<file path="src/rtl/uart_tx_sched_if.sv">
// ---------------------------------------------------------------------------
// uart_tx_sched_if
// Handshake bundle between the two byte sources, the scheduler and the
// UART transmitter core.
//   s0_valid/s0_data/s0_last/s0_ready : byte stream from source 0
//   s1_valid/s1_data/s1_last/s1_ready : byte stream from source 1
//   tx_start/tx_data                  : start pulse and byte to the Tx core
//   tx_busy                           : Tx core is shifting a frame
// modport master : the scheduler (accepts bytes, drives the transmitter)
// modport slave  : the surroundings (sources and Tx core)
// ---------------------------------------------------------------------------
interface uart_tx_sched_if;
  logic       s0_valid;
  logic [7:0] s0_data;
  logic       s0_last;
  logic       s0_ready;
  logic       s1_valid;
  logic [7:0] s1_data;
  logic       s1_last;
  logic       s1_ready;
  logic       tx_start;
  logic [7:0] tx_data;
  logic       tx_busy;

  modport master (
    input  s0_valid, s0_data, s0_last, s1_valid, s1_data, s1_last, tx_busy,
    output s0_ready, s1_ready, tx_start, tx_data
  );

  modport slave (
    output s0_valid, s0_data, s0_last, s1_valid, s1_data, s1_last, tx_busy,
    input  s0_ready, s1_ready, tx_start, tx_data
  );
endinterface

</file>
<file path="src/rtl/uart_tx_sched.sv">
// ---------------------------------------------------------------------------
// uart_tx_sched
// Round-robin scheduler sharing one UART transmitter between two byte
// sources. A byte is accepted over valid/ready, handed to the Tx core with a
// one-cycle start pulse, and the scheduler follows tx_busy until the frame
// is done, then waits GAP_CYCLES idle cycles. A byte without last keeps the
// grant locked to its source so multi-byte packets are never interleaved.
// Ports:
//   clk         : system clock
//   rst         : synchronous reset, active-high
//   en          : 0 blocks new grants; an in-flight byte still completes
//   bus         : source handshakes and Tx core signals (master side)
//   grant       : one-hot current owner, 00 when idle and unlocked
//   err_timeout : sticky, tx_busy never rose within ACK_TIMEOUT cycles
// ---------------------------------------------------------------------------
module uart_tx_sched #(
  parameter int GAP_CYCLES  = 4,
  parameter int ACK_TIMEOUT = 16
) (
  input  logic              clk,
  input  logic              rst,
  input  logic              en,
  uart_tx_sched_if.master   bus,
  output logic [1:0]        grant,
  output logic              err_timeout
);

  localparam int TW = $clog2((ACK_TIMEOUT > 2) ? ACK_TIMEOUT : 2);
  localparam int GW = $clog2((GAP_CYCLES > 2) ? GAP_CYCLES : 2);
  localparam logic [TW-1:0] TIMER_LAST = TW'(ACK_TIMEOUT - 1);
  localparam logic [GW-1:0] GAP_LAST   = GW'(GAP_CYCLES - 1);

  localparam logic [2:0] S_IDLE      = 3'd0;
  localparam logic [2:0] S_START     = 3'd1;
  localparam logic [2:0] S_WAIT_ACK  = 3'd2;
  localparam logic [2:0] S_WAIT_DONE = 3'd3;
  localparam logic [2:0] S_GAP       = 3'd4;

  logic [2:0]    r_state;
  logic [7:0]    r_tx_data;
  logic [1:0]    r_grant;
  logic          r_owner;     // source of the byte in flight / locked owner
  logic          r_rr;        // source favoured when both are valid
  logic          r_lock;      // packet open: only r_owner may be granted
  logic          r_err;
  logic [TW-1:0] r_timer;
  logic [GW-1:0] r_gap;

  logic       w_sel;
  logic       w_sel_valid;
  logic       w_take;
  logic [7:0] w_sel_data;
  logic       w_sel_last;

  // NOTE: every variable assigned here gets a default first, so no path
  // leaves it unassigned and no latch is inferred.
  always_comb begin
    w_sel       = 1'b0;
    w_sel_valid = 1'b0;
    if (r_lock) begin
      w_sel       = r_owner;
      w_sel_valid = r_owner ? bus.s1_valid : bus.s0_valid;
    end else if (bus.s0_valid && bus.s1_valid) begin
      w_sel       = r_rr;
      w_sel_valid = 1'b1;
    end else if (bus.s0_valid) begin
      w_sel       = 1'b0;
      w_sel_valid = 1'b1;
    end else if (bus.s1_valid) begin
      w_sel       = 1'b1;
      w_sel_valid = 1'b1;
    end
  end

  assign w_take     = (r_state == S_IDLE) && en && w_sel_valid;
  assign w_sel_data = w_sel ? bus.s1_data : bus.s0_data;
  assign w_sel_last = w_sel ? bus.s1_last : bus.s0_last;

  // Single w_sel makes the two readies mutually exclusive by construction.
  assign bus.s0_ready = w_take && !w_sel;
  assign bus.s1_ready = w_take &&  w_sel;
  assign bus.tx_start = (r_state == S_START);
  assign bus.tx_data  = r_tx_data;
  assign grant        = r_grant;
  assign err_timeout  = r_err;

  // NOTE: state is updated with non-blocking assignments so every register
  // samples the values from before the edge, independent of statement order.
  always_ff @(posedge clk) begin
    if (rst) begin
      r_state   <= S_IDLE;
      r_tx_data <= '0;
      r_grant   <= '0;
      r_owner   <= 1'b0;
      r_rr      <= 1'b0;
      r_lock    <= 1'b0;
      r_err     <= 1'b0;
      r_timer   <= '0;
      r_gap     <= '0;
    end else begin
      case (r_state)
        S_IDLE: begin
          if (w_take) begin
            r_tx_data <= w_sel_data;
            r_owner   <= w_sel;
            r_grant   <= w_sel ? 2'b10 : 2'b01;
            r_lock    <= !w_sel_last;
            // Pointer only moves once a packet is closed.
            if (w_sel_last) r_rr <= !w_sel;
            r_state   <= S_START;
          end
        end
        S_START: begin
          r_timer <= '0;
          r_state <= S_WAIT_ACK;
        end
        S_WAIT_ACK: begin
          if (bus.tx_busy) begin
            r_state <= S_WAIT_DONE;
          end else if (r_timer == TIMER_LAST) begin
            // Transmitter never acknowledged: drop the byte and the packet.
            r_err   <= 1'b1;
            r_lock  <= 1'b0;
            r_rr    <= !r_owner;
            r_grant <= '0;
            r_state <= S_IDLE;
          end else begin
            r_timer <= r_timer + 1'b1;
          end
        end
        S_WAIT_DONE: begin
          if (!bus.tx_busy) begin
            r_gap <= '0;
            if (GAP_CYCLES > 0) begin
              r_state <= S_GAP;
            end else begin
              r_state <= S_IDLE;
              if (!r_lock) r_grant <= '0;
            end
          end
        end
        S_GAP: begin
          if (r_gap == GAP_LAST) begin
            r_state <= S_IDLE;
            if (!r_lock) r_grant <= '0;
          end else begin
            r_gap <= r_gap + 1'b1;
          end
        end
        default: r_state <= S_IDLE;
      endcase
    end
  end

endmodule

</file>
<file path="src/flat_wrapper.sv">
// flat-port wrapper written by rule: the top's interface ports become plain ports
module uart_tx_sched_flat 
#(
  parameter int GAP_CYCLES  = 4,
  parameter int ACK_TIMEOUT = 16
)
  (clk, rst, en, grant, err_timeout, bus_s0_valid, bus_s0_data, bus_s0_last, bus_s1_valid, bus_s1_data, bus_s1_last, bus_tx_busy, bus_s0_ready, bus_s1_ready, bus_tx_start, bus_tx_data);
  uart_tx_sched_if bus_i ();
  input  logic clk;
  input  logic rst;
  input  logic en;
  output logic [1:0] grant;
  output logic err_timeout;
  input wire logic [$bits(bus_i.s0_valid)-1:0] bus_s0_valid;
  input wire logic [$bits(bus_i.s0_data)-1:0] bus_s0_data;
  input wire logic [$bits(bus_i.s0_last)-1:0] bus_s0_last;
  input wire logic [$bits(bus_i.s1_valid)-1:0] bus_s1_valid;
  input wire logic [$bits(bus_i.s1_data)-1:0] bus_s1_data;
  input wire logic [$bits(bus_i.s1_last)-1:0] bus_s1_last;
  input wire logic [$bits(bus_i.tx_busy)-1:0] bus_tx_busy;
  output wire logic [$bits(bus_i.s0_ready)-1:0] bus_s0_ready;
  output wire logic [$bits(bus_i.s1_ready)-1:0] bus_s1_ready;
  output wire logic [$bits(bus_i.tx_start)-1:0] bus_tx_start;
  output wire logic [$bits(bus_i.tx_data)-1:0] bus_tx_data;
  assign bus_i.s0_valid = bus_s0_valid;
  assign bus_i.s0_data = bus_s0_data;
  assign bus_i.s0_last = bus_s0_last;
  assign bus_i.s1_valid = bus_s1_valid;
  assign bus_i.s1_data = bus_s1_data;
  assign bus_i.s1_last = bus_s1_last;
  assign bus_i.tx_busy = bus_tx_busy;
  assign bus_s0_ready = bus_i.s0_ready;
  assign bus_s1_ready = bus_i.s1_ready;
  assign bus_tx_start = bus_i.tx_start;
  assign bus_tx_data = bus_i.tx_data;
  uart_tx_sched #(.GAP_CYCLES(GAP_CYCLES), .ACK_TIMEOUT(ACK_TIMEOUT)) u_core (.clk(clk), .rst(rst), .en(en), .bus(bus_i), .grant(grant), .err_timeout(err_timeout));
endmodule
</file>
<file path="config.mk">
export PLATFORM = asap7
export DESIGN_NAME = uart_tx_sched_flat
export DESIGN_NICKNAME = d
export VERILOG_FILES = /design/src/rtl/uart_tx_sched_if.sv /design/src/rtl/uart_tx_sched.sv /design/src/flat_wrapper.sv
export SDC_FILE = /design/constraint.sdc
export NUM_CORES = 1
export LEC_CHECK = 0
export BUFFER_PORTS_ARGS = -buffer_cell BUFx3_ASAP7_75t_R
export CORE_UTILIZATION = 54
export CORNER = TC
export CTS_CLUSTER_SIZE = 20
export DETAILED_ROUTE_END_ITERATION = 8
export MAX_ROUTING_LAYER = M5
export PLACE_DENSITY = 0.83
export SETUP_SLACK_MARGIN = 10.0
export SLEW_MARGIN = 40
export SYNTH_ARGS = -nofsm -noshare
export SYNTH_HDL_FRONTEND = slang
export SYNTH_SLANG_ARGS = --single-unit
</file>
<file path="constraint.sdc">
# times in ps, capacitances in fF
create_clock -name clk -period 320 [get_ports clk]
set_clock_uncertainty 15 [all_clocks]
set_input_delay 0 -clock clk [delete_from_list [all_inputs] [get_ports clk]]
set_output_delay 0 -clock clk [all_outputs]
set_load 2 [all_outputs]
</file>
# Word-level counts from Yosys, hierarchy flattened
# Index checks and enable logic that the tools add are counted.
[totals] output_inout_bits=14 mem_bits_rw=0 input_bits=24 register_bits=23 wordCells=87 latchBits=0 n_memories=0 romBits=0
[op_classes] n_mul=0 n_eq_ne=16 n_shift=0 n_bitwise=1 n_div=0 add_sub_neg=2 reduce_logical=21 mux=38 magnitude_cmp=0
[ops] op="1-bit 2-to-1 mux" count=16
[ops] op="2-bit 2-to-1 mux" count=8
[ops] op="3-bit 2-to-1 mux" count=5
[ops] op="3-bit one-hot mux with 5 select lines" count=1
[ops] op="2-bit != test, second input constant" count=5
[ops] op="3-bit AND reduction" count=3
[ops] op="4-bit 2-to-1 mux" count=2
[ops] op="8-bit 2-to-1 mux" count=1
[ops] op="2-bit by 1-bit != test with 1-bit output, second input constant" count=4
[ops] op="4-bit one-hot mux with 2 select lines" count=1
[ops] op="4-bit AND reduction" count=2
[ops] op="3-bit by 2-bit equality test with 1-bit output, second input constant" count=2
[ops] op="2-bit one-hot mux with 3 select lines" count=1
[ops] op="6-bit AND reduction" count=1
[ops] op="2-bit nonzero test" count=3
[ops] op="1-bit logical AND" count=5
[ops] op="5-bit AND reduction" count=1
[ops] op="4-bit by 1-bit adder with 4-bit output, second input constant" count=1
[ops] op="4-bit equality test, second input constant" count=1
[ops] op="1-bit one-hot mux with 2 select lines" count=2
[ops] op="2-bit one-hot mux with 2 select lines" count=1
[ops] op="3-bit by 1-bit equality test with 1-bit output, second input constant" count=1
[ops] op="3-bit equality test, second input constant" count=1
[ops] op="1-bit logical NOT" count=3
[ops] op="other kinds (7)" count=7

# Logic depth before layout (Yosys ltp)
# Gate-level depths: netlist (run 1).
[logic_depth] depth_word=8 depth_mapped=8 mapped_depth_nobuf=5

# Least setup slack after synthesis (run 1)
# OpenSTA, ideal clock, no wires.
[synth_path] path_type="register to register" startpoint="register u_core.r_lock" endpoint="register u_core.r_tx_data[7] (netlist: u_core.bus.tx_data[7])" t_required_ps=284.9 stages_incl_launch_ff=8 path_buffers=2 setup_slack_ps=42.1 arrival_time_ps=242.8 cell_sequence="DFFHQNx1 > INVx3 > OA211x2 > OR3x1 > BUFx6f > BUFx12f > NAND2x1 > OA211x2"
[synth_via] elab_chain_cells=3 word_cells_on_any_way=5
[synth_lines] item="start, declared" line="uart_tx_sched.sv:44" source="logic r_lock;"
[synth_lines] item="start signal, assigned" line="uart_tx_sched.sv:107" source="r_lock <= !w_sel_last;"
[synth_lines] item="1-bit 2-to-1 mux" line="uart_tx_sched.sv:60" source="if (r_lock) begin"
[synth_lines] item="1-bit logical AND" line="uart_tx_sched.sv:75" source="assign w_take = (r_state == S_IDLE) && en && w_sel_valid;"
[synth_lines] item="2-bit AND reduction (no source line)"
[synth_lines] item="end signal, assigned" line="uart_tx_sched.sv:104" source="r_tx_data <= w_sel_data;"
[synth_lines] item="end, declared" line="uart_tx_sched.sv:40" source="logic [7:0] r_tx_data;"
# Several ways; a longest one is shown, not always the timed one.
# A chain may end at the register's enable or synchronous reset.

# Worst setup path in the final report (run 1)
[layout_path] startpoint="register u_core.r_state[0]" endpoint="output port bus_s0_ready"
[layout_via] elab_chain_cells=4
[layout_lines] item="start, declared" line="uart_tx_sched.sv:39" source="logic [2:0] r_state;"
[layout_lines] item="start signal, assigned" line="uart_tx_sched.sv:91" source="r_state <= S_IDLE;"
[layout_lines] item="start signal, assigned" line="uart_tx_sched.sv:110" source="r_state <= S_START;"
[layout_lines] item="start signal, assigned" line="uart_tx_sched.sv:115" source="r_state <= S_WAIT_ACK;"
[layout_lines] item="3-bit logical NOT" line="uart_tx_sched.sv:75"
[layout_lines] item="1-bit logical AND (2 in a row)" line="uart_tx_sched.sv:75"
[layout_lines] item="1-bit logical AND" line="uart_tx_sched.sv:80" source="assign bus.s0_ready = w_take && !w_sel;"
[layout_lines] item="end, declared" line="flat_wrapper.sv:21" source="output wire logic [$bits(bus_i.s0_ready)-1:0] bus_s0_ready;"
# Every way passes these cells.

==> results_tabular.tex, run 1 <==
\begin{tabular}{lr}
\hline
Metric & Value \\
\hline
\multicolumn{2}{l}{\textbf{Synthesis}} \\
Yosys top cell area share & 0.328 \\
Leading post-synthesis cells by cell area & DFFHQNx1 33\%, OA21x2 7.0\%, AND2x2 6.0\%, NAND2x1 5.6\%, OA211x2 5.1\% \\
Async set-reset flop share out of synthesis & 0 \\
Yosys reg bits & 23 \\
Cells after synthesis & 167 \\
Yosys warns & 1 \\
Portion of the post-synthesis area used by sequential elements & 0.328 \\
Cell type with the largest total area after synthesis & DFFHQNx1 \\
Mean area per synthesized cell & 0.122 µm² \\
Net count of the mapped netlist & 191 \\
Area of the mapped netlist & 20.4 µm² \\
Distinct cells, synth & 28 \\
Top flip-flop cell by instance count after synthesis & DFFHQNx1 \\
\multicolumn{2}{l}{\textbf{Floorplanning}} \\
Core footprint & 36.2 µm² \\
Total number of placement rows & 22 \\
Die area & 66.4 µm² \\
Height of the die & 8.15 µm \\
Die width & 8.15 µm \\
Starting density of the core & 0.564 \\
Number of primary I/O pins & 38 \\
\multicolumn{2}{l}{\textbf{Routing}} \\
Number of vias after detailed routing & 1768 \\
Post-detailed-route via-to-cell ratio & 6.20 \\
Routed Antenna Nets & 0 \\
Iteration-0 DRC Markers & 39 \\
Total routed wirelength & 450 µm \\
Wirelength per Cell & 1.58 µm \\
M2 wire length & 152 µm \\
Drt pass-1 iters & 4 \\
Routed length on M4 & 34 µm \\
Routed wire length on M3 & 243 µm \\
DRC errors left & 0 \\
\multicolumn{2}{l}{\textbf{Critical path}} \\
Arrival time reported for the critical path endpoint & 288 ps \\
Type of the setup path with the least slack & reg -> out \\
Endpoint kind of the worst setup timing path & output pin \\
Cells on worst reg2reg path & 6 \\
Worst Path Required & 305 ps \\
Peak fanout along the critical path & 19 \\
Nature of the critical path startpoint & register \\
\multicolumn{2}{l}{\textbf{STA}} \\
Final worst path period share & 0.947 \\
Transition time of the tightest slew-check pin & 83.3 ps \\
RSZ-0062 raised after global routing & false \\
Slew margin rel. & 0.740 \\
Fin. max-slew vios & 0 \\
TNS Setup & 0 ps \\
Setup-violating endpoint count in the final report & 0 \\
Max Fclk & 3300 MHz \\
Crit path time final & 303 ps \\
Number of hold-slack violations in the final timing report & 0 \\
\multicolumn{2}{l}{\textbf{Placed design}} \\
Global placement routability congestion & 0.525 \\
Post-DP HPWL & 315 µm \\
Port Buffers & 37 \\
\multicolumn{2}{l}{\textbf{Clocking}} \\
Num Clock Sinks & 23 \\
Clock insertion delay at the later pin of the skew report & 48 ps \\
Root buf cell & BUFx2 \\
Post-CTS Resized & 0 \\
CTS max path bufs & 2 \\
Number of buffers added by the clock tree synthesis step & 3 \\
Clk slew on worst S/H paths & 39 ps \\
Clock tree from TritonCTS & built \\
H-tree level count & 1 \\
\multicolumn{2}{l}{\textbf{Layout}} \\
FF+latch area & 6.71 µm² \\
Number of nets in the finished design & 266 \\
Proportion of layout cells with a drive suffix above 1 & 0.535 \\
Final antenna diode count & 0 \\
Final Util & 0.757 \\
FILL cells & 194 \\
Area of the multi-input gates & 11.6 µm² \\
Layout-stage area growth over the synthesis result & 34.3\% \\
\multicolumn{2}{l}{\textbf{Power}} \\
Reg power frac & 0.328 \\
Leak Pwr & 25.0 nW \\
Int Pwr & 0.248 mW \\
Combinational Power Share & 0.577 \\
Net load switching power & 0.156 mW \\
Maximum vdd ir drop & 4.74 mV \\
Power per cell area & 14700 nW/µm² \\
Switching power share of the total & 0.387 \\
Fraction of power consumed by the clock network & 0.095 \\
\multicolumn{2}{l}{\textbf{Run status}} \\
Result of the run & completed \\
\multicolumn{2}{l}{\textbf{Worst hold path}} \\
Worst min path class & in -> reg \\
Depth of the worst hold-timing path & 5 \\
\multicolumn{2}{l}{\textbf{GRT}} \\
Wire length of the first global-routing pass & 731 µm \\
Maximum number of pins on one net before global-route repair & 20 \\
Via count of the first global-routing pass & 1696 \\
Leftover overflow at the end of global routing & 0 \\
Global-route total usage across every layer & 0.111 \\
\multicolumn{2}{l}{\textbf{Flow run}} \\
Max-Cap Viols & 0 \\
\hline
\end{tabular}
==> stage by stage <==
stage | worst slack (ps) | hold WS, ps | total power, mW | cells | cell area, µm²
after floorplan | 42.1 | -2.47 | 0.315 | 167 | 20.4
after global placement | 52.6 | 13.5 | 0.346 | 244 | 24.4
after detailed placement | 46.7 | 14.2 | 0.350 | 244 | 24.4
after CTS | 10.2 | 1.04 | 0.400 | 282 | 27.2
after global routing | 8.98 | 2.29 | 0.417 | 285 | 27.4
final | 16.9 | 1.33 | 0.404 | 285 | 27.4
==> area by class of cell <==
type / count / area share
multi-input cells: 111 / 0.425
flip-flops and latches: 23 / 0.245
repair buffers: 79 / 0.234
well taps: 44 / 0.0468
inverters: 24 / 0.0393
clock buffers: 4 / 0.0106
==> cells in the mapped netlist, drive strengths merged (5+ instances only) <==
master / instances
DFFHQN: 23
AND3: 9
BUF: 9
NOR2: 7
OA211: 9
OAI21: 5
AO21: 9
AOI211: 5
AND2: 14
NAND2: 13
OA21: 14
INV: 24
==> repair_timing <==
action | CTS | global route
setup buffers | 0 | 3
hold endpoints to repair | 21 | 0
endpoints found under the setup margin | 0 | 2
hold buffers | 34 | 0
==> critical path: stages, from the launching register on <==
cell and delay [ps]:
DFFHQNx1 73, AND2x2 36, NAND2x1 16, OR3x1 31
BUFx3 37, NOR2x2 20, BUFx3 23
==> cells by family (layout without fill, tap and decap cells) <==
logic type | Yosys count | count (layout) | synth area share
buf+inv | 33 | 107 | 0.101
flops | 23 | 23 | 0.328
compound gates | 52 | 52 | 0.303
simple gates | 59 | 59 | 0.268
==> metal layers <==
metal  vias up  GRT usage  part of all wire
M1         721          -                 -
M2         908      0.172              0.34
M3         110      0.188              0.54
M4          29     0.0186             0.076
M5           0     0.0318             0.044
M6           0          -                 0
M7           -          -                 0
==> cells in the final DEF, fill, tap and decap left out, drive strengths merged <==
cell / n
BUF: 83
INV: 24
DFFHQN: 23
AND2: 14
OA21: 14
NAND2: 13
AND3: 9
OA211: 9
AO21: 9
NOR2: 7
OAI21: 5
AOI211: 5
OR3: 4
OR4: 4
OR2: 4
AOI21: 3
AO221: 3
AND4: 2
OAI22: 1
OA22: 1
OR5: 1
OA221: 1
AOI22: 1
NOR3: 1
==> sequential cells by signal (all words and copies together) (netlist names) <==
name / count
u_core.r_state: 3
u_core.r_timer: 4
u_core.r_rr: 1
u_core.r_lock: 1
u_core.r_gap: 2
u_core.bus.tx_data: 8
u_core.err_timeout: 1
u_core.grant: 2
u_core.r_owner: 1
==> power by group through the flow <==
stage                     registers [mW]  logic (mW)  clock network (mW)
after global routing               0.134       0.242              0.0408
after CTS                          0.133       0.228              0.0389
after detailed placement           0.137       0.213                   0
final                              0.133       0.233              0.0384
after floorplan                    0.138       0.177                   0
after global placement             0.137       0.209                   0
==> path summary, 6_finish.rpt <==
| kind | start | end | slack [ps] |
|---|---|---|---|
| worst min-delay path | bus_tx_busy | u_core.r_state[0] | 1 |
| worst max-delay path | u_core.r_state[0] | bus_s0_ready | 17 |
| worst min register to register | u_core.r_timer[3] | u_core.r_timer[3] | 44 |
| worst max register to register | u_core.r_state[2] | u_core.r_timer[2] | 47 |
Power figures use the tool's default switching activity.
==> run 2: changes to the inputs <==
--- a/config.mk
+++ b/config.mk
@@ -5,13 +5,14 @@
 export SDC_FILE = /design/constraint.sdc
 export NUM_CORES = 1
 export LEC_CHECK = 0
+export ABC_AREA = 1
 export BUFFER_PORTS_ARGS = -buffer_cell BUFx3_ASAP7_75t_R
-export CORE_UTILIZATION = 54
+export CORE_UTILIZATION = 56
 export CORNER = TC
 export CTS_CLUSTER_SIZE = 20
 export DETAILED_ROUTE_END_ITERATION = 8
 export MAX_ROUTING_LAYER = M5
-export PLACE_DENSITY = 0.83
+export PLACE_DENSITY = 0.93
 export SETUP_SLACK_MARGIN = 10.0
 export SLEW_MARGIN = 40
 export SYNTH_ARGS = -nofsm -noshare
==> run 2 against run 1 <==
Hold slack worse by 0.089 ps. Combinational power rose by 33%. Final cell count increased by 25%. Cell area up 21%. First-iteration DRC count decreased by 28%. Register-to-register slack worse by 28 ps. Global-route usage is 2.8 points higher. Synthesized area up 17%. Highest routed layer unchanged.
==> results_tabular.tex, run 2 <==
\begin{tabular}{lr}
\hline
Metric & Value \\
\hline
\multicolumn{2}{l}{\textbf{Synthesis}} \\
Cell type with the largest total area after synthesis & DFFHQNx1 \\
Cells after synthesis & 209 (+25\%) \\
Yosys warns & 1 (unchanged) \\
Async set-reset flop share out of synthesis & 0 (unchanged) \\
Yosys top cell area share & 0.280 (-0.0487) \\
Leading post-synthesis cells by cell area & DFFHQNx1 28\%, NAND2x1 15\%, AOI21x1 13\%, OAI21x1 7.8\%, INVx1 6.0\% \\
Most common library cells after synthesis & 42 x NAND2x1, 33 x INVx1, 26 x AOI21x1, 23 x DFFHQNx1, 16 x OAI21x1 \\
Mean area per synthesized cell & 0.115 µm² (-6.2\%) \\
Distinct cells, synth & 23 (-18\%) \\
Portion of the post-synthesis area used by sequential elements & 0.280 (-0.0487) \\
Top flip-flop cell by instance count after synthesis & DFFHQNx1 \\
Net count of the mapped netlist & 233 (+22\%) \\
Area of the mapped netlist & 24.0 µm² (+17\%) \\
Yosys reg bits & 23 (unchanged) \\
Most frequent cell after synthesis & NAND2x1 \\
\multicolumn{2}{l}{\textbf{STA}} \\
Fin. max-slew vios & 0 (unchanged) \\
Setup-violating endpoint count in the final report & 0 (unchanged) \\
Max Fclk & 3320 MHz (+0.68\%) \\
RSZ-0062 raised after global routing & false \\
Transition time of the tightest slew-check pin & 126 ps (+42.8 ps) \\
Slack of the critical path & 19.0 ps (+2.05 ps) \\
Slew margin rel. & 0.606 (-0.134) \\
Crit path time final & 301 ps (-2.05 ps) \\
Number of hold-slack violations in the final timing report & 0 (unchanged) \\
Final worst path period share & 0.941 (-0.00641) \\
TNS Setup & 0 ps (unchanged) \\
\multicolumn{2}{l}{\textbf{Critical path}} \\
Type of the setup path with the least slack & reg -> reg \\
CP cell instances & AND2x2 -> AOI21x1 -> BUFx3 -> NAND2x1 -> AO21x1 -> BUFx2 -> AOI21x1 -> BUFx2 \\
Nature of the critical path startpoint & register \\
Worst Path Required & 349 ps (+44 ps) \\
Peak fanout along the critical path & 8 (-11) \\
Endpoint kind of the worst setup timing path & register \\
Highest-delay cell along the critical path & DFFHQNx2 \\
CP top delay family & flip-flops \\
Delay contributed by the slowest stage of the critical path & 83 ps (+10 ps) \\
Arrival time reported for the critical path endpoint & 331 ps (+42 ps) \\
Buf+Inv Stages, Crit Path & 3 (+1) \\
\multicolumn{2}{l}{\textbf{Routing}} \\
Post-detailed-route via-to-cell ratio & 6.01 (-3.1\%) \\
Routed length on M4 & 51 µm (+50\%) \\
M2 wire length & 187 µm (+23\%) \\
Total routed wirelength & 598 µm (+33\%) \\
Routed Antenna Nets & 0 (unchanged) \\
DRC errors left & 0 (unchanged) \\
Drt pass-1 iters & 2 (-2) \\
Wirelength per Cell & 1.68 µm (+6.1\%) \\
Iteration-0 DRC Markers & 28 (-28\%) \\
Number of vias after detailed routing & 2146 (+21\%) \\
Routed wire length on M3 & 331 µm (+36\%) \\
\multicolumn{2}{l}{\textbf{Placed design}} \\
Global placement routability congestion & 0.551 (+5.0\%) \\
Pre-CTS WS & 41.5 ps (-5.17 ps) \\
Port Buffers & 37 (unchanged) \\
Post-DP HPWL & 334 µm (+6.0\%) \\
\multicolumn{2}{l}{\textbf{Floorplanning}} \\
Core footprint & 40.2 µm² (+11\%) \\
Starting density of the core & 0.596 (+0.0324) \\
Total number of placement rows & 23 (+4.5\%) \\
Die width & 8.54 µm (+4.8\%) \\
Number of primary I/O pins & 38 (unchanged) \\
Height of the die & 8.54 µm (+4.8\%) \\
Die area & 73.0 µm² (+9.9\%) \\
\multicolumn{2}{l}{\textbf{GRT}} \\
Wire length of the first global-routing pass & 943 µm (+29\%) \\
Maximum number of pins on one net before global-route repair & 20 (unchanged) \\
M2 usage in global routing & 0.203 (+0.0307) \\
Global-route total usage across every layer & 0.139 (+0.0280) \\
Leftover overflow at the end of global routing & 0 (unchanged) \\
Via count of the first global-routing pass & 2078 (+23\%) \\
M3 Track Usage GR & 0.243 (+0.0555) \\
Global routing M4 resource utilization & 0.0260 (+0.00743) \\
Top Usage Layer GRT & M3 \\
\multicolumn{2}{l}{\textbf{Clocking}} \\
CTS max path bufs & 2 (unchanged) \\
Clk slew on worst S/H paths & 43 ps (+3 ps) \\
Root buf cell & BUFx2 \\
H-tree level count & 1 (unchanged) \\
Clock insertion delay at the later pin of the skew report & 50 ps (+2 ps) \\
Clock tree from TritonCTS & built \\
Num Clock Sinks & 23 (unchanged) \\
Number of buffers added by the clock tree synthesis step & 3 (unchanged) \\
\multicolumn{2}{l}{\textbf{Run status}} \\
Result of the run & completed \\
\multicolumn{2}{l}{\textbf{Layout}} \\
Final antenna diode count & 0 (unchanged) \\
Area of the multi-input gates & 14.6 µm² (+26\%) \\
Commonest non-fill, non-tap cell in the layout & BUFx2 \\
Layout-stage area growth over the synthesis result & 38.1\% \\
FF+latch area & 6.75 µm² (+0.65\%) \\
FILL cells & 158 (-19\%) \\
Proportion of layout cells with a drive suffix above 1 & 0.444 (-0.0915) \\
Number of nets in the finished design & 336 (+26\%) \\
Highest-count cells in the layout ignoring fill and taps & 63 x BUFx2, 45 x BUFx3, 42 x NAND2x1, 33 x INVx1, 26 x AOI21x1 \\
Largest register FFs & 8 (unchanged) \\
\multicolumn{2}{l}{\textbf{Power}} \\
Power per cell area & 14600 nW/µm² (-0.71\%) \\
Leak Pwr & 30.7 nW (+23\%) \\
Maximum vdd ir drop & 6.44 mV (+36\%) \\
\multicolumn{2}{l}{\textbf{Worst hold path}} \\
Worst min path class & in -> reg \\
\multicolumn{2}{l}{\textbf{Flow run}} \\
Max-Cap Viols & 0 (unchanged) \\
\hline
\end{tabular}
[run 2: cell count changes after synthesis, moves of 7 or more]
cell	previous run	this run
AND2x2	14	6
NAND2x1	13	42
OA211x2	9	2
OAI21x1	5	16
OA21x2	14	3
INVx1	23	33
AND3x1	9	0
AOI21x1	3	26
NOR2x1	5	15
[run 2: worst register-to-register path, stage by stage (launching register included)]
cell and delay [ps]:
DFFHQNx2 83, AND2x2 35, AOI21x1 26, BUFx3 38, NAND2x1 17, AO21x1 25, BUFx2 21, AOI21x1 11
BUFx2 23
[run 2: layer usage]
metal	share of wire	vias up
M7	0	-
M3	0.55	134
M1	-	856
M6	0	0
M4	0.085	31
M2	0.31	1125
M5	0.045	0
[run 2: power breakdown]
group          internal [mW]  leakage, nW  switching (mW)  total, mW
clock                 0.0128        0.273          0.0279     0.0407
sequential             0.117         5.26          0.0177      0.134
combinational          0.129         25.1           0.180      0.309
total                  0.258         30.7           0.226      0.484
[run 2: logic make-up (layout without fill, tap and decap cells)]
group	count (synthesis)	after routing	synth area share
simple gates	79	79	0.322
buf+inv	44	146	0.110
xor+xnor	1	1	0.00669
flops	23	23	0.280
compound gates	62	62	0.281
[run 2: repair_timing]
| action | in CTS | in global routing |
|---|---|---|
| hold buffers | 59 | 0 |
| endpoints found under the setup margin | 1 | 5 |
| setup buffers | 0 | 7 |
| hold endpoints to repair | 23 | 0 |
| gates resized for setup | 1 | 2 |
[run 2: path summary, 6_finish.rpt]
check,from,endpoint,slack (ps),cells after the start
setup / recovery,u_core.r_lock,u_core.bus.tx_data[6],19,8
hold / removal,rst,u_core.r_lock,1,6
setup reg to reg,u_core.r_lock,u_core.bus.tx_data[6],19,8
hold reg to reg,u_core.grant[0],u_core.grant[0],51,3
[run 2: layout make-up]
cell class              count  share of cell area
multi-input cells         142               0.442
well taps                  46              0.0405
repair buffers            105               0.253
flip-flops and latches     23               0.204
inverters                  37              0.0515
clock buffers               4             0.00881
[run 2: through the flow]
stage | total power [mW] | area [µm²] | util | instances | hold slack [ps]
final | 0.484 | 33.1 | 0.823 | 357 | 1.24
after global routing | 0.499 | 33.1 | 0.823 | 357 | 2.11
after detailed placement | 0.395 | 27.8 | 0.691 | 287 | 21.9
after global placement | 0.392 | 27.8 | 0.691 | 287 | 21.5
after CTS | 0.459 | 32.4 | 0.805 | 350 | 0.111
after floorplan | 0.366 | 24.0 | - | 209 | -5.77
==> run 3: changes to the inputs <==
--- a/config.mk
+++ b/config.mk
@@ -7,12 +7,14 @@
 export LEC_CHECK = 0
 export ABC_AREA = 1
 export BUFFER_PORTS_ARGS = -buffer_cell BUFx3_ASAP7_75t_R
-export CORE_UTILIZATION = 56
+export CORE_MARGIN = 1.5
+export CORE_UTILIZATION = 50
 export CORNER = TC
 export CTS_CLUSTER_SIZE = 20
 export DETAILED_ROUTE_END_ITERATION = 8
 export MAX_ROUTING_LAYER = M5
-export PLACE_DENSITY = 0.93
+export PLACE_DENSITY = 0.89
+export RECOVER_POWER = 100
 export SETUP_SLACK_MARGIN = 10.0
 export SLEW_MARGIN = 40
 export SYNTH_ARGS = -nofsm -noshare
==> constraint.sdc (replaced) <==
# times in ps, capacitances in fF
create_clock -name clk -period 270 [get_ports clk]
set_clock_uncertainty 15 [all_clocks]
set_input_delay 0 -clock clk [delete_from_list [all_inputs] [get_ports clk]]
set_output_delay 0 -clock clk [all_outputs]
set_load 2 [all_outputs]
==> run 3 against run 2 <==
The run now ends with negative hold slack, negative setup slack unresolved. Combinational power is 29% higher. First-iteration DRC count down 57%. Die area grew 35%. Critical path depth stayed put. Sequential share of layout area shrank 1.1 points. Largest power group unchanged. Hold slack worse by 2.4 ps. Cell area increased by 4.9%. Via count shrank 0.79%. Count of clock-buffer cells in the layout stayed put. Utilization fell by 7.8 points. Wire length is 11% higher. Largest cell class unchanged.
==> results_tabular.tex, run 3 (same netlist as run 2, synthesis figures left out) <==
\begin{tabular}{lr}
\hline
Metric & Value \\
\hline
\multicolumn{2}{l}{\textbf{Critical path}} \\
Worst Path Required & 255 ps (-94 ps) \\
Internal reg-to-reg setup slack & 3 ps (-16 ps) \\
Nature of the critical path startpoint & register \\
Cells on worst reg2reg path & 9 (+1) \\
Endpoint of the worst-slack reg-to-reg timing path & u\_core.r\_rr \\
Crit path to & bus\_s0\_ready \\
Peak fanout along the critical path & 4 (-4) \\
Endpoint kind of the worst setup timing path & output pin \\
Highest-delay cell along the critical path & DFFHQNx1 \\
Setup crit start & u\_core.r\_lock \\
CP cell instances & BUFx3 -> OAI21x1 -> INVx2 -> NOR2x2 -> NOR2x2 -> NAND2x2 -> INVx2 -> BUFx6f \\
Arrival time reported for the critical path endpoint & 258 ps (-72 ps) \\
Delay contributed by the slowest stage of the critical path & 64 ps (-19 ps) \\
Launching point of the worst reg2reg path & u\_core.r\_state[0] \\
Type of the setup path with the least slack & reg -> out \\
\multicolumn{2}{l}{\textbf{Layout}} \\
Largest register FFs & 8 (unchanged) \\
Commonest non-fill, non-tap cell in the layout & BUFx2 \\
Area of the multi-input gates & 14.9 µm² (+1.6\%) \\
Proportion of layout cells with a drive suffix above 1 & 0.463 (+0.0188) \\
Number of nets in the finished design & 345 (+2.7\%) \\
FILL cells & 220 (+39\%) \\
Highest-count cells in the layout ignoring fill and taps & 71 x BUFx2, 41 x NAND2x1, 40 x BUFx3, 31 x INVx1, 26 x AOI21x1 \\
FF+latch area & 6.71 µm² (-0.65\%) \\
Layout-stage area growth over the synthesis result & 44.8\% \\
Final antenna diode count & 0 (unchanged) \\
Finished Layout Cells & 370 (+3.6\%) \\
\multicolumn{2}{l}{\textbf{Power}} \\
Switching power share of the total & 0.447 (-0.0195) \\
Reg power frac & 0.238 (-0.039) \\
Power per cell area & 18300 nW/µm² (+25\%) \\
Int Pwr & 0.351 mW (+36\%) \\
Fraction of power consumed by the clock network & 0.133 (+0.049) \\
Leak Pwr & 32.4 nW (+5.8\%) \\
Maximum vdd ir drop & 4.02 mV (-38\%) \\
Power after layout & 0.635 mW (+31\%) \\
Net load switching power & 0.284 mW (+26\%) \\
Combinational Power Share & 0.629 (-0.010) \\
\multicolumn{2}{l}{\textbf{GRT}} \\
Wire length of the first global-routing pass & 992 µm (+5.2\%) \\
Maximum number of pins on one net before global-route repair & 22 (+10\%) \\
Global-route total usage across every layer & 0.102 (-0.0369) \\
Leftover overflow at the end of global routing & 0 (unchanged) \\
Via count of the first global-routing pass & 2155 (+3.7\%) \\
\multicolumn{2}{l}{\textbf{Clocking}} \\
Clk slew on worst S/H paths & 48 ps (+5 ps) \\
Num Clock Sinks & 23 (unchanged) \\
Number of buffers added by the clock tree synthesis step & 3 (unchanged) \\
Clock tree from TritonCTS & built \\
CTS max path bufs & 2 (unchanged) \\
Root buf cell & BUFx2 \\
H-tree level count & 1 (unchanged) \\
Clock insertion delay at the later pin of the skew report & 54 ps (+3 ps) \\
\multicolumn{2}{l}{\textbf{Placed design}} \\
Global placement routability congestion & 0.535 (-2.9\%) \\
Number of cells in the design after placement & 296 (+3.1\%) \\
Pre-CTS WS & 9.69 ps (-31.9 ps) \\
Port Buffers & 37 (unchanged) \\
Post-DP HPWL & 370 µm (+11\%) \\
\multicolumn{2}{l}{\textbf{Run status}} \\
Result of the run & finished with violations \\
Failing checks & negative hold slack, negative setup slack \\
\multicolumn{2}{l}{\textbf{STA}} \\
RSZ-0062 raised after global routing & true \\
Slew margin rel. & 0.569 (-0.0369) \\
Crit path time final & 273 ps \\
Transition time of the tightest slew-check pin & 138 ps (+11.8 ps) \\
TNS Setup & -3.32 ps (-3.32 ps) \\
Number of hold-slack violations in the final timing report & 2 (+2) \\
Final worst path period share & 1.01 \\
Setup-violating endpoint count in the final report & 2 (+2) \\
Final Hold Slack & -1.12 ps (-2.36 ps) \\
Fin. max-slew vios & 0 (unchanged) \\
Max Fclk & 3660 MHz \\
Slack of the critical path & -3.01 ps (-22.0 ps) \\
\multicolumn{2}{l}{\textbf{Routing}} \\
Wirelength per Cell & 1.79 µm (+6.7\%) \\
DRC errors left & 0 (unchanged) \\
Routed Antenna Nets & 0 (unchanged) \\
Post-detailed-route via-to-cell ratio & 5.75 (-4.3\%) \\
Iteration-0 DRC Markers & 12 (-57\%) \\
Drt pass-1 iters & 3 (+1) \\
Number of vias after detailed routing & 2129 (-0.79\%) \\
Total routed wirelength & 661 µm (+11\%) \\
\multicolumn{2}{l}{\textbf{Worst hold path}} \\
Worst min path class & in -> reg \\
HP Start & bus\_s1\_data[5] \\
Depth of the worst hold-timing path & 6 (unchanged) \\
\multicolumn{2}{l}{\textbf{Floorplanning}} \\
Total number of placement rows & 25 (+8.7\%) \\
Die width & 9.93 µm (+16\%) \\
Height of the die & 9.93 µm (+16\%) \\
Core footprint & 46.7 µm² (+16\%) \\
Die area & 98.5 µm² (+35\%) \\
Starting density of the core & 0.514 (-0.0819) \\
Number of primary I/O pins & 38 (unchanged) \\
\multicolumn{2}{l}{\textbf{Flow run}} \\
Max-Cap Viols & 0 (unchanged) \\
\hline
\end{tabular}
## run 3: final cells by class
class,count,share of cell area
clock buffers,4,0.0189
multi-input cells,142,0.428
inverters,37,0.0516
well taps,50,0.0420
repair buffers,113,0.264
flip-flops and latches,23,0.193
repair inverters,1,0.00252
## run 3: power groups by stage
stage / clock network, mW / registers [mW] / logic (mW)
2_1_floorplan: 0 / 0.158 / 0.276
3_3_place_gp: 0 / 0.160 / 0.316
3_5_place_dp: 0 / 0.160 / 0.320
4_1_cts: 0.0822 / 0.150 / 0.368
5_1_grt: 0.0869 / 0.152 / 0.414
6_report: 0.0842 / 0.151 / 0.399
## run 3: how the worst min path moves through the flow
stage / endpoint / slack [ps]
after floorplan: u_core.r_lock / -6
after global placement: u_core.err_timeout / 23
after detailed placement: u_core.err_timeout / 23
after CTS: u_core.bus.tx_data[0] / 0.2
after global routing: u_core.bus.tx_data[5] / -2
final: u_core.bus.tx_data[5] / -1
## run 3: repair_timing
action,CTS,global route
endpoints found under the hold margin,22,0
pin swaps,3,12
gates cloned,0,1
resized for setup,4,11
hold buffers,53,0
setup buffers,10,6
setup endpoints to repair,13,17
## run 3: per-stage QoR
stage / utilization / instance area [µm²]
final: 0.744 / 34.7
after global routing: 0.744 / 34.7
after CTS: 0.729 / 34.0
after detailed placement: 0.609 / 28.4
after global placement: 0.609 / 28.4
after floorplan: - / 24.0
## run 3: critical path: cells and delay by family, from the launching register on
| kind | cells | cell delay, ps |
|---|---|---|
| compound gates | 1 | 19 |
| buf+inv | 4 | 69 |
| simple gates | 3 | 51 |
| flops | 1 | 64 |
## run 3: routing by layer
layer	GRT usage	share of wire	vias to the layer above	wire length, µm
M5	0.0268	0.035	0	23
M6	-	0	0	0
M7	-	0	-	0
M4	0.0152	0.076	30	50
M3	0.187	0.56	105	373
M2	0.144	0.32	1120	214
M1	-	-	874	-
